===== src/rtl/ws2812_multi_ctrl.sv =====
// ----------------------------------------------------------------------------
// ws2812_multi_ctrl
//   Multi-channel WS2812 LED string controller with an Avalon-MM slave port.
//   CH_NUM strings are driven in lock-step from a per-channel colour RAM.
//   Frame length, auto-refresh, sticky DONE and auto-incrementing DATA writes
//   are software controlled through a small register file.
//
// Ports
//   s_clk, s_reset_n      system clock, asynchronous active-low reset
//   s_address[2:0]        register word address
//   s_write_en/_data      write strobe and 32-bit write data
//   s_read_en/_data       read strobe and registered read data (1-cycle latency)
//   exp_dout[CH_NUM-1:0]  serial WS2812 data, bit c drives string c
//   irq                   level interrupt, DONE & IRQ_EN
//
// Register map
//   0 CTRL   : [0] START (pulse, reads 0), [1] AUTO, [2] IRQ_EN
//   1 STATUS : [0] BUSY (RO), [1] DONE (sticky, write 1 clears)
//   2 ADDR   : [ADDR_BIT-1:0] LED index, [18:16] channel
//   3 DATA   : write GRB[23:0] to RAM[ch][idx], idx auto-increments; reads ADDR
//   4 COUNT  : LEDs per frame, 0 or > LED_NUM means LED_NUM
// ----------------------------------------------------------------------------
module ws2812_multi_ctrl #(
  parameter int LED_NUM = 32,
  parameter int CH_NUM  = 2,
  parameter int BIT_CYC = 63,
  parameter int T0H_CYC = 20,
  parameter int T1H_CYC = 40,
  parameter int RST_CYC = 2500
) (
  input  logic              s_clk,
  input  logic              s_reset_n,
  input  logic [2:0]        s_address,
  input  logic              s_write_en,
  input  logic [31:0]       s_write_data,
  input  logic              s_read_en,
  output logic [31:0]       s_read_data,
  output logic [CH_NUM-1:0] exp_dout,
  output logic              irq
);

  localparam int ADDR_BIT = (LED_NUM > 1) ? $clog2(LED_NUM) : 1;
  localparam int CH_BIT   = (CH_NUM > 1) ? $clog2(CH_NUM) : 1;
  localparam int CYC_MAX  = (BIT_CYC > RST_CYC) ? BIT_CYC : RST_CYC;
  localparam int CYC_W    = $clog2(CYC_MAX + 1);

  localparam logic [ADDR_BIT:0]   LED_NUM_L = (ADDR_BIT + 1)'(LED_NUM);
  localparam logic [15:0]         LED_NUM_C = 16'(LED_NUM);
  localparam logic [3:0]          CH_NUM_L  = 4'(CH_NUM);
  localparam logic [ADDR_BIT-1:0] IDX_LAST  = ADDR_BIT'(LED_NUM - 1);
  localparam logic [CYC_W-1:0]    BIT_LAST  = CYC_W'(BIT_CYC - 1);
  localparam logic [CYC_W-1:0]    RST_LAST  = CYC_W'(RST_CYC - 1);
  localparam logic [CYC_W-1:0]    T0H_L     = CYC_W'(T0H_CYC);
  localparam logic [CYC_W-1:0]    T1H_L     = CYC_W'(T1H_CYC);

  typedef enum logic [1:0] {
    ST_IDLE  = 2'd0,
    ST_LOAD  = 2'd1,
    ST_BIT   = 2'd2,
    ST_LATCH = 2'd3
  } state_t;

  // Register file
  logic                         auto_q, auto_d;
  logic                         irq_en_q, irq_en_d;
  logic                         done_q, done_d;
  logic [ADDR_BIT-1:0]          idx_q, idx_d;
  logic [2:0]                   ch_q, ch_d;
  // Held wider than the LED field so out-of-range values are seen as such
  // instead of aliasing onto a small count.
  logic [15:0]                  count_q, count_d;

  // Frame engine
  state_t                       state_q, state_d;
  logic [ADDR_BIT-1:0]          led_q, led_d;
  logic [4:0]                   bit_q, bit_d;
  logic [CYC_W-1:0]             cyc_q, cyc_d;
  logic [ADDR_BIT:0]            frame_cnt_q, frame_cnt_d;
  logic [CH_NUM-1:0][23:0]      shift_q, shift_d;

  // Registered outputs
  logic [CH_NUM-1:0]            dout_q, dout_d;
  logic [31:0]                  rdata_q, rdata_d;
  logic                         irq_q, irq_d;

  logic [23:0]                  ram_q [CH_NUM][LED_NUM];

  logic                         wr_ctrl_s, wr_status_s, wr_addr_s, wr_data_s, wr_count_s;
  logic                         start_ok_s, ram_we_s, busy_s, done_set_s, last_led_s;
  logic [ADDR_BIT:0]            eff_count_s;
  logic [31:0]                  rd_mux_s, addr_reg_s;
  logic                         unused_s;

  assign wr_ctrl_s   = s_write_en && (s_address == 3'd0);
  assign wr_status_s = s_write_en && (s_address == 3'd1);
  assign wr_addr_s   = s_write_en && (s_address == 3'd2);
  assign wr_data_s   = s_write_en && (s_address == 3'd3);
  assign wr_count_s  = s_write_en && (s_address == 3'd4);

  assign busy_s     = (state_q != ST_IDLE);
  // START is only honoured while idle; a START during a frame is dropped.
  assign start_ok_s = wr_ctrl_s && s_write_data[0] && !busy_s;
  // Writes to a non-existent channel (or index) are dropped, the index still advances.
  assign ram_we_s   = wr_data_s && ({1'b0, ch_q} < CH_NUM_L) && ({1'b0, idx_q} < LED_NUM_L);

  assign eff_count_s = ((count_q == 16'd0) || (count_q > LED_NUM_C)) ? LED_NUM_L
                                                                      : count_q[ADDR_BIT:0];
  assign last_led_s  = ({1'b0, led_q} == (frame_cnt_q - {{ADDR_BIT{1'b0}}, 1'b1}));

  assign unused_s = ^s_write_data[31:24];

  // Colour RAM write port; contents are not reset.
  always_ff @(posedge s_clk) begin
    if (ram_we_s) begin
      ram_q[ch_q[CH_BIT-1:0]][idx_q] <= s_write_data[23:0];
    end
  end

  // Register-file next state: control bits, address pointer, count, sticky DONE, irq.
  always_comb begin
    auto_d   = auto_q;
    irq_en_d = irq_en_q;
    idx_d    = idx_q;
    ch_d     = ch_q;
    count_d  = count_q;
    done_d   = done_q;

    if (wr_ctrl_s) begin
      auto_d   = s_write_data[1];
      irq_en_d = s_write_data[2];
    end else begin
      auto_d   = auto_q;
      irq_en_d = irq_en_q;
    end

    if (wr_addr_s) begin
      idx_d = s_write_data[ADDR_BIT-1:0];
      ch_d  = s_write_data[18:16];
    end else if (wr_data_s) begin
      idx_d = (idx_q >= IDX_LAST) ? {ADDR_BIT{1'b0}} : idx_q + {{(ADDR_BIT-1){1'b0}}, 1'b1};
      ch_d  = ch_q;
    end else begin
      idx_d = idx_q;
      ch_d  = ch_q;
    end

    if (wr_count_s) begin
      count_d = s_write_data[15:0];
    end else begin
      count_d = count_q;
    end

    // Frame-end set has priority over a software clear in the same cycle.
    if (done_set_s) begin
      done_d = 1'b1;
    end else if (start_ok_s) begin
      done_d = 1'b0;
    end else if (wr_status_s && s_write_data[1]) begin
      done_d = 1'b0;
    end else begin
      done_d = done_q;
    end

    irq_d = done_d & irq_en_d;
  end

  // Read mux and read-data hold.
  always_comb begin
    rd_mux_s   = 32'd0;
    addr_reg_s = 32'd0;
    addr_reg_s[18:16]        = ch_q;
    addr_reg_s[ADDR_BIT-1:0] = idx_q;
    case (s_address)
      3'd0:    rd_mux_s = {29'd0, irq_en_q, auto_q, 1'b0};
      3'd1:    rd_mux_s = {30'd0, done_q, busy_s};
      3'd2:    rd_mux_s = addr_reg_s;
      3'd3:    rd_mux_s = addr_reg_s;
      3'd4:    rd_mux_s = {16'd0, count_q};
      default: rd_mux_s = 32'd0;
    endcase
    if (s_read_en) begin
      rdata_d = rd_mux_s;
    end else begin
      rdata_d = rdata_q;
    end
  end

  // Frame FSM next state plus serial output generation.
  always_comb begin
    state_d     = state_q;
    led_d       = led_q;
    bit_d       = bit_q;
    cyc_d       = cyc_q;
    frame_cnt_d = frame_cnt_q;
    shift_d     = shift_q;
    done_set_s  = 1'b0;
    dout_d      = {CH_NUM{1'b0}};

    case (state_q)
      ST_IDLE: begin
        if (start_ok_s) begin
          state_d     = ST_LOAD;
          led_d       = {ADDR_BIT{1'b0}};
          frame_cnt_d = eff_count_s;
        end else begin
          state_d = ST_IDLE;
        end
      end
      ST_LOAD: begin
        // The RAM read is captured straight into the shifters, so a DATA
        // write to this LED in this cycle misses the current frame.
        for (int c = 0; c < CH_NUM; c++) begin
          shift_d[c] = ram_q[CH_BIT'(c)][led_q];
        end
        bit_d   = 5'd23;
        cyc_d   = {CYC_W{1'b0}};
        state_d = ST_BIT;
      end
      ST_BIT: begin
        if (cyc_q == BIT_LAST) begin
          cyc_d = {CYC_W{1'b0}};
          for (int c = 0; c < CH_NUM; c++) begin
            shift_d[c] = {shift_q[c][22:0], 1'b0};
          end
          if (bit_q == 5'd0) begin
            if (last_led_s) begin
              state_d = ST_LATCH;
            end else begin
              led_d   = led_q + {{(ADDR_BIT-1){1'b0}}, 1'b1};
              state_d = ST_LOAD;
            end
          end else begin
            bit_d = bit_q - 5'd1;
          end
        end else begin
          cyc_d = cyc_q + {{(CYC_W-1){1'b0}}, 1'b1};
        end
      end
      ST_LATCH: begin
        if (cyc_q == RST_LAST) begin
          cyc_d      = {CYC_W{1'b0}};
          done_set_s = 1'b1;
          if (auto_q) begin
            state_d     = ST_LOAD;
            led_d       = {ADDR_BIT{1'b0}};
            frame_cnt_d = eff_count_s;
          end else begin
            state_d = ST_IDLE;
          end
        end else begin
          cyc_d = cyc_q + {{(CYC_W-1){1'b0}}, 1'b1};
        end
      end
      default: begin
        state_d = ST_IDLE;
      end
    endcase

    // Output is derived from next-state values so the registered pin lines
    // up with the state it belongs to (low during LOAD and LATCH).
    for (int c = 0; c < CH_NUM; c++) begin
      dout_d[c] = (state_d == ST_BIT) && (cyc_d < (shift_d[c][23] ? T1H_L : T0H_L));
    end
  end

  // State and output registers with asynchronous reset.
  always_ff @(posedge s_clk or negedge s_reset_n) begin
    if (!s_reset_n) begin
      auto_q      <= 1'b0;
      irq_en_q    <= 1'b0;
      done_q      <= 1'b0;
      idx_q       <= {ADDR_BIT{1'b0}};
      ch_q        <= 3'd0;
      count_q     <= 16'd0;
      state_q     <= ST_IDLE;
      led_q       <= {ADDR_BIT{1'b0}};
      bit_q       <= 5'd0;
      cyc_q       <= {CYC_W{1'b0}};
      frame_cnt_q <= {(ADDR_BIT+1){1'b0}};
      shift_q     <= {(CH_NUM*24){1'b0}};
      dout_q      <= {CH_NUM{1'b0}};
      rdata_q     <= 32'd0;
      irq_q       <= 1'b0;
    end else begin
      auto_q      <= auto_d;
      irq_en_q    <= irq_en_d;
      done_q      <= done_d;
      idx_q       <= idx_d;
      ch_q        <= ch_d;
      count_q     <= count_d;
      state_q     <= state_d;
      led_q       <= led_d;
      bit_q       <= bit_d;
      cyc_q       <= cyc_d;
      frame_cnt_q <= frame_cnt_d;
      shift_q     <= shift_d;
      dout_q      <= dout_d;
      rdata_q     <= rdata_d;
      irq_q       <= irq_d;
    end
  end

  assign s_read_data = rdata_q;
  assign exp_dout    = dout_q;
  assign irq         = irq_q;

endmodule


===== config.mk =====
export PLATFORM = ihp-sg13g2
export DESIGN_NAME = ws2812_multi_ctrl
export DESIGN_NICKNAME = d
export VERILOG_FILES = /design/src/rtl/ws2812_multi_ctrl.sv
export SDC_FILE = /design/constraint.sdc
export NUM_CORES = 2
export LEC_CHECK = 0
export BUFFER_PORTS_ARGS = -buffer_cell sg13g2_buf_2
export CORE_UTILIZATION = 65
export CTS_CLUSTER_DIAMETER = 200
export DETAILED_ROUTE_END_ITERATION = 16
export PLACE_DENSITY = 0.86
export SLEW_MARGIN = 20
export SYNTH_ARGS = -nofsm -noshare
export SYNTH_HDL_FRONTEND = slang
export SYNTH_SLANG_ARGS = --single-unit

===== constraint.sdc =====
create_clock -name s_clk -period 5.8 [get_ports s_clk]
set_clock_uncertainty 0.1 [all_clocks]
set_input_delay 1.74 -clock s_clk [delete_from_list [all_inputs] [get_ports s_clk]]
set_output_delay 1.74 -clock s_clk [all_outputs]
set_load 0.05 [all_outputs]

== Word level (Yosys, flattened, before mapping) ==
Memory sizes are Yosys's and may differ from the RTL's.
Cells that the tools add are included.

* Memory bits (read-only): 0
* Input bits: 39
* Output and inout port bits: 35
* Word-level logic and storage cells: 130
* RAM bits: 1536
* Memories kept: 1
* Bits in latches: 0
* Flip-flop bits (word level): 140

{| class="wikitable"
|+ Memory list
! name !! words !! bits a word !! rd ports !! clocked after Yosys merged registers in !! write ports !! line !! source
|-
| ram_q || 2 || 768 || 2 || 0 || 1 || 86 || <nowiki>logic [23:0] ram_q [CH_NUM][LED_NUM];</nowiki>
|}

* Divide/modulo/power cells: 0
* Mux-type cells: 49
* Add/sub/neg operators: 5
* Equality and inequality tests: 18
* Reduce and logical (&&, ||, !) cells: 28
* $lt $le $gt $ge: 8
* $mul: 0
* Shift operators: 0
* Bitwise gates (word level): 3

{| class="wikitable"
|+ Operators by type and width
! operator !! count
|-
| 768-bit 2-to-1 mux || 1
|-
| 24-bit binary-select mux with 5-bit select || 2
|-
| 24-bit demux with 5-bit select || 1
|-
| 24-bit 2-to-1 mux || 5
|-
| 48-bit case mux with 2 select lines || 1
|-
| 19-bit case mux with 4 select lines || 1
|-
| 5-bit 2-to-1 mux || 11
|-
| 48-bit 2-to-1 mux || 1
|-
| 6-bit 2-to-1 mux || 6
|-
| 12-bit case mux with 3 select lines || 1
|-
| 12-bit by 6-bit < comparator with 1-bit output || 2
|-
| 12-bit 2-to-1 mux || 2
|-
| 16-bit by 6-bit greater-than comparator with 1-bit output, second input constant || 1
|-
| 16-bit logical NOT || 1
|-
| 5-bit case mux with 3 select lines || 1
|-
| 2-bit != test, second input constant || 7
|-
| 12-bit by 1-bit adder with 12-bit output, second input constant || 1
|-
| 12-bit equality test, second input constant || 1
|-
| 12-bit by 6-bit equality test with 1-bit output, second input constant || 1
|-
| 6-bit >= comparator, second input constant || 2
|-
| 1-bit logical AND || 12
|-
| 5-bit inverter with 6-bit output || 2
|-
| 6-bit case mux with 2 select lines || 1
|-
| 5-bit by 1-bit adder with 5-bit output, second input constant || 2
|-
| 28 further kinds || 45
|}

== Logic depth before layout (Yosys ltp) ==
* Depth after elaboration: 8
* Mapped depth: 13
* Gate-level depth less buffers: 8

== Worst setup path before layout ==
OpenSTA, ideal clock, no wires.

* Path kind: input to register
* From: input port s_address[1]
* To: memory ram_q[0][74] (netlist bit)
* Path buffers: 6
* Arrival time: 2916 ps
* Stages: 13
* Setup slack: 2667 ps
* Required time: 5582 ps
* Setup time: 118 ps
* Path through: buf_8 > nor2b_2 > buf_8 > nand2_2 > nor4_2 > nand2b_1 > buf_4 > nor3_2 > buf_4 > nand2_1 > buf_4 > buf_4 > mux2_1

* Cells in the longest elaborated chain, start to end: 5

{| class="wikitable"
|+ RTL lines
! item !! line !! source
|-
| start, declared || 33 || <nowiki>input logic [2:0] s_address,</nowiki>
|-
| 3-bit by 2-bit equality test with 1-bit output || 97 || <nowiki>assign wr_data_s = s_write_en && (s_address == 3'd3);</nowiki>
|-
| 1-bit logical AND || 97 ||
|-
| 1-bit logical AND || 104 || <nowiki>assign ram_we_s = wr_data_s && ({1'b0, ch_q} < CH_NUM_L) && ({1'b0, idx_q} < LED_NUM_L);</nowiki>
|-
| 1-bit 2-to-1 mux || 114 || <nowiki>if (ram_we_s) begin</nowiki>
|-
| 768-bit 2-to-1 mux (implied by the code) || 115 || <nowiki>ram_q[ch_q[CH_BIT-1:0]][idx_q] <= s_write_data[23:0];</nowiki>
|-
| end, declared || 86 ||
|}

No other way between the ends.

== Worst setup path after layout ==
* From: input port s_address[1]
* To: memory ram_q[0][416] (netlist bit)

The elaborated chain is that of the path after synthesis.

==> out/metrics.cfg <==
[routing]
vias_per_cell=6.54
metal3_length_mm=120
drc_errors=0
vias=44690
first_pass_iters=4
routedWlPerCell_um=38.9
routed.top_layer=Metal5
drtIter0Drc=2657
metal4_length_mm=7.08
routed_wl_mm=266
wl_metal2_mm=139
ant_nets=0

[run]
drv_cap=0

[critical_path]
path_cells=buf_2, nor2b_2, nand2_2, nor4_2, nand2b_1, nor2_1, nand2_1, buf_2, buf_1, mux2_1
critPathMostFrequentCell=buf_2
crit_path_top_delay_cell=nand2_1
end_kind=flip-flop
crit_arrival_ns=4.49
start_kind=primary input
cpPeakStageDelay_ns=0.57
critPathKind=primary input to flip-flop
critPathMaxFanout=8
critPathRequiredTime_ns=6.01

[sta]
final.setup.tns_ns=0
hold_violations=0
setup_violations=0
rsz0062_at_grt=no
final_critical_path_setup_slack_ns=1.53
slew-limit-headroom_pct=52.7
max_slew.worst_pin.slew_ns=1.19
worst_hold_slack_ns=0.194
finalCriticalPeriod_ns=4.27
period_share_pct=73.7
clock.fmax_ghz=0.234
finalMaxSlewViolations=0
drv_fanout=1

[die]
dieArea_um2=248000
core_area_um2=213000
pin_count=74
num_rows=122
fp.dieH_um=498
tapCellCount=0
fp.dieW_um=498
start_util_pct=65.3

[placement]
hpwl_mm=193
place_congestion=0.462
pre_cts_slack_ns=1.12
port-buffer-count=52

[synth]
syn_inst=4890
seq_area_frac_synth_pct=58.5
syn_area_per_cell_um2=28.5
synthesis.area_um2=139000
yosys_register_bits=1663
yosys_warnings=1
yosysUniqueCellTypes=40

[grt]
antenna_found_initial=1
grt_use_total_pct=13.5
grt-ovfl-total=0
grt_pass1_wl_mm=394
grt_pass1_vias=47692
grt_max_degree=17

[finish]
post-route-util_pct=76.1
areaGrowthSynthToFinish_pct=16.5
drive_gt1_share_pct=5.36
antenna_cells=0
final_nets=6855

[cts]
post_cts_resized=0
cts_made_buffers=257
cts_setup_buffers=0
cts_sinks=1663
htree_levels=5
cts_max_path_buffers=4
clk_pin_slew_ns=0.02
holdBufCountCts=0
cts_tree=built
clk_latency_ns=0.44
cts_root_buf=buf_16

[status]
outcome=finished with violations
violations=max-fanout violations

[power_and_ir_drop]
p_leak_nw=4510
vdd_drop_max_mv=5.98
cellPowerDensity_nw_per_um2=202

[min_path]
hold_path_class=flip-flop to flip-flop

-- critical path: cells and delay by family --
| kind | cells | cell delay, ns |
|---|---|---|
| buf+inv | 3 | 0.59 |
| mux | 1 | 0.17 |
| simple gates | 6 | 1.97 |
-- sequential cells by signal, indices dropped and copies added (netlist names) --
name	flops
bit_q	5
idx_q	5
ch_q	3
cyc_q	12
ram_q	1536
irq_en_q	1
led_q	5
auto_q	1
count_q	16
exp_dout	2
done_q	1
state_q	2
s_read_data	19
shift_q	48
irq	1
frame_cnt_q	6
-- through the flow --
stage / instance area (um^2) / instances / power, W
after floorplan: 151000 / 6437 / 0.0216
after global placement: 150000 / 6557 / 0.0225
after detailed placement: 150000 / 6557 / 0.0225
after CTS: 162000 / 6831 / 0.0327
after global routing: 162000 / 6831 / 0.0334
final: 162000 / 6831 / 0.0328
-- synthesized netlist by cell type --
| cell | number | area, um^2 |
|---|---|---|
| a221oi_1 | 3 | 43.5 |
| a22oi_1 | 117 | 1270 |
| nand3_1 | 19 | 172 |
| tielo | 1 | 7.26 |
| and3_2 | 1 | 12.7 |
| nor4_2 | 5 | 109 |
| or4_1 | 7 | 102 |
| a21oi_2 | 2 | 29.0 |
| a21oi_1 | 29 | 263 |
| nand4_1 | 10 | 109 |
| and3_1 | 2 | 25.4 |
| and4_1 | 4 | 58.1 |
| nor2b_1 | 12 | 109 |
| or3_1 | 3 | 38.1 |
| nor4_1 | 7 | 76.2 |
| tiehi | 1 | 7.26 |
| nand2_2 | 1 | 10.9 |
| nand2_1 | 132 | 958 |
| nor3_1 | 17 | 154 |
| buf_8 | 14 | 330 |
| buf_2 | 83 | 753 |
| buf_4 | 175 | 2540 |
| inv_1 | 36 | 196 |
| inv_2 | 2 | 14.5 |
| nand3b_1 | 6 | 76.2 |
| nor2b_2 | 1 | 12.7 |
| nor2_2 | 3 | 32.7 |
| dfrbpq_1 | 1663 | 81500 |
| o21ai_1 | 56 | 508 |
| and2_1 | 22 | 200 |
| or2_1 | 6 | 54.4 |
| mux2_1 | 1563 | 28400 |
| xnor2_1 | 6 | 87.1 |
| a21o_1 | 6 | 76.2 |
| xor2_1 | 4 | 58.1 |
| mux4_1 | 474 | 18100 |
| nand2b_1 | 17 | 154 |
| buf_1 | 340 | 2470 |
| nor2_1 | 36 | 261 |
| nor3_2 | 4 | 65.3 |
-- placed cells by master, fill, tap and decap left out, types with 19 or more instances in the layout --
master and count:
dfrbpq_1 1663, mux2_1 1563, tiehi 1536, buf_1 658
mux4_1 474, buf_16 273, nand2_1 132, a22oi_1 117
buf_2 72, o21ai_1 56, inv_1 37, nor2_1 36
a21oi_1 29, and2_1 22, nand3_1 19
-- per-layer routing --
layer | track usage, % | vias to the layer above
Metal1 | - | 22160
Metal2 | 32.7 | 21534
Metal3 | 22.2 | 985
Metal4 | 0.184 | 11
Metal5 | 0 | -
-- cells by family (layout without fill, tap and decap cells) --
family                 Yosys count  count (layout)  share of synthesized area [%]
AND/OR/NAND/NOR                315             315                           2.00
other                            2            1549                         0.0104
buffers and inverters          650            1044                           4.52
XOR/XNOR                        10              10                          0.104
AO/OA/AOI/OAI                  213             213                           1.57
multiplexers                  2037            2037                           33.3
flip-flops                    1663            1663                           58.5
-- path summary, 6_finish.rpt --
path	slack, ns	endpoint	cells after the start	from
worst min register to register	0.19	s_read_data[2]$_DFFE_PN0P_	2	s_read_data[2]$_DFFE_PN0P_
worst max-delay path	1.53	ram_q[0][416]$_DFFE_PP_	10	s_address[1]
min in group asynchronous	1.49	exp_dout[1]$_DFF_PN0_	1	s_reset_n
worst min-delay path	0.19	s_read_data[2]$_DFFE_PN0P_	2	s_read_data[2]$_DFFE_PN0P_
max in group asynchronous	3.07	shift_q[40]$_DFFE_PN0P_	5	s_reset_n
worst max register to register	2.83	shift_q[28]$_DFFE_PN0P_	9	led_q[0]$_DFFE_PN0P_
-- layout make-up --
cell class / instances / area [um^2]
fillers: 7169 / 51100
repair buffers: 732 / 5460
multi-input cells: 2575 / 51500
flip-flops and latches: 1663 / 81500
inverters: 38 / 210
tie cells: 1549 / 11200
clock buffers: 273 / 12400
clock inverters: 1 / 5.44
-- report_power, final --
part / internal, W / total [W] / switching, W
registers: 0.0162 / 0.0165 / 0.000249
clock network: 0.00684 / 0.0103 / 0.00345
logic: 0.00389 / 0.00602 / 0.00213
No activity file was read; power rests on OpenSTA's default activity.
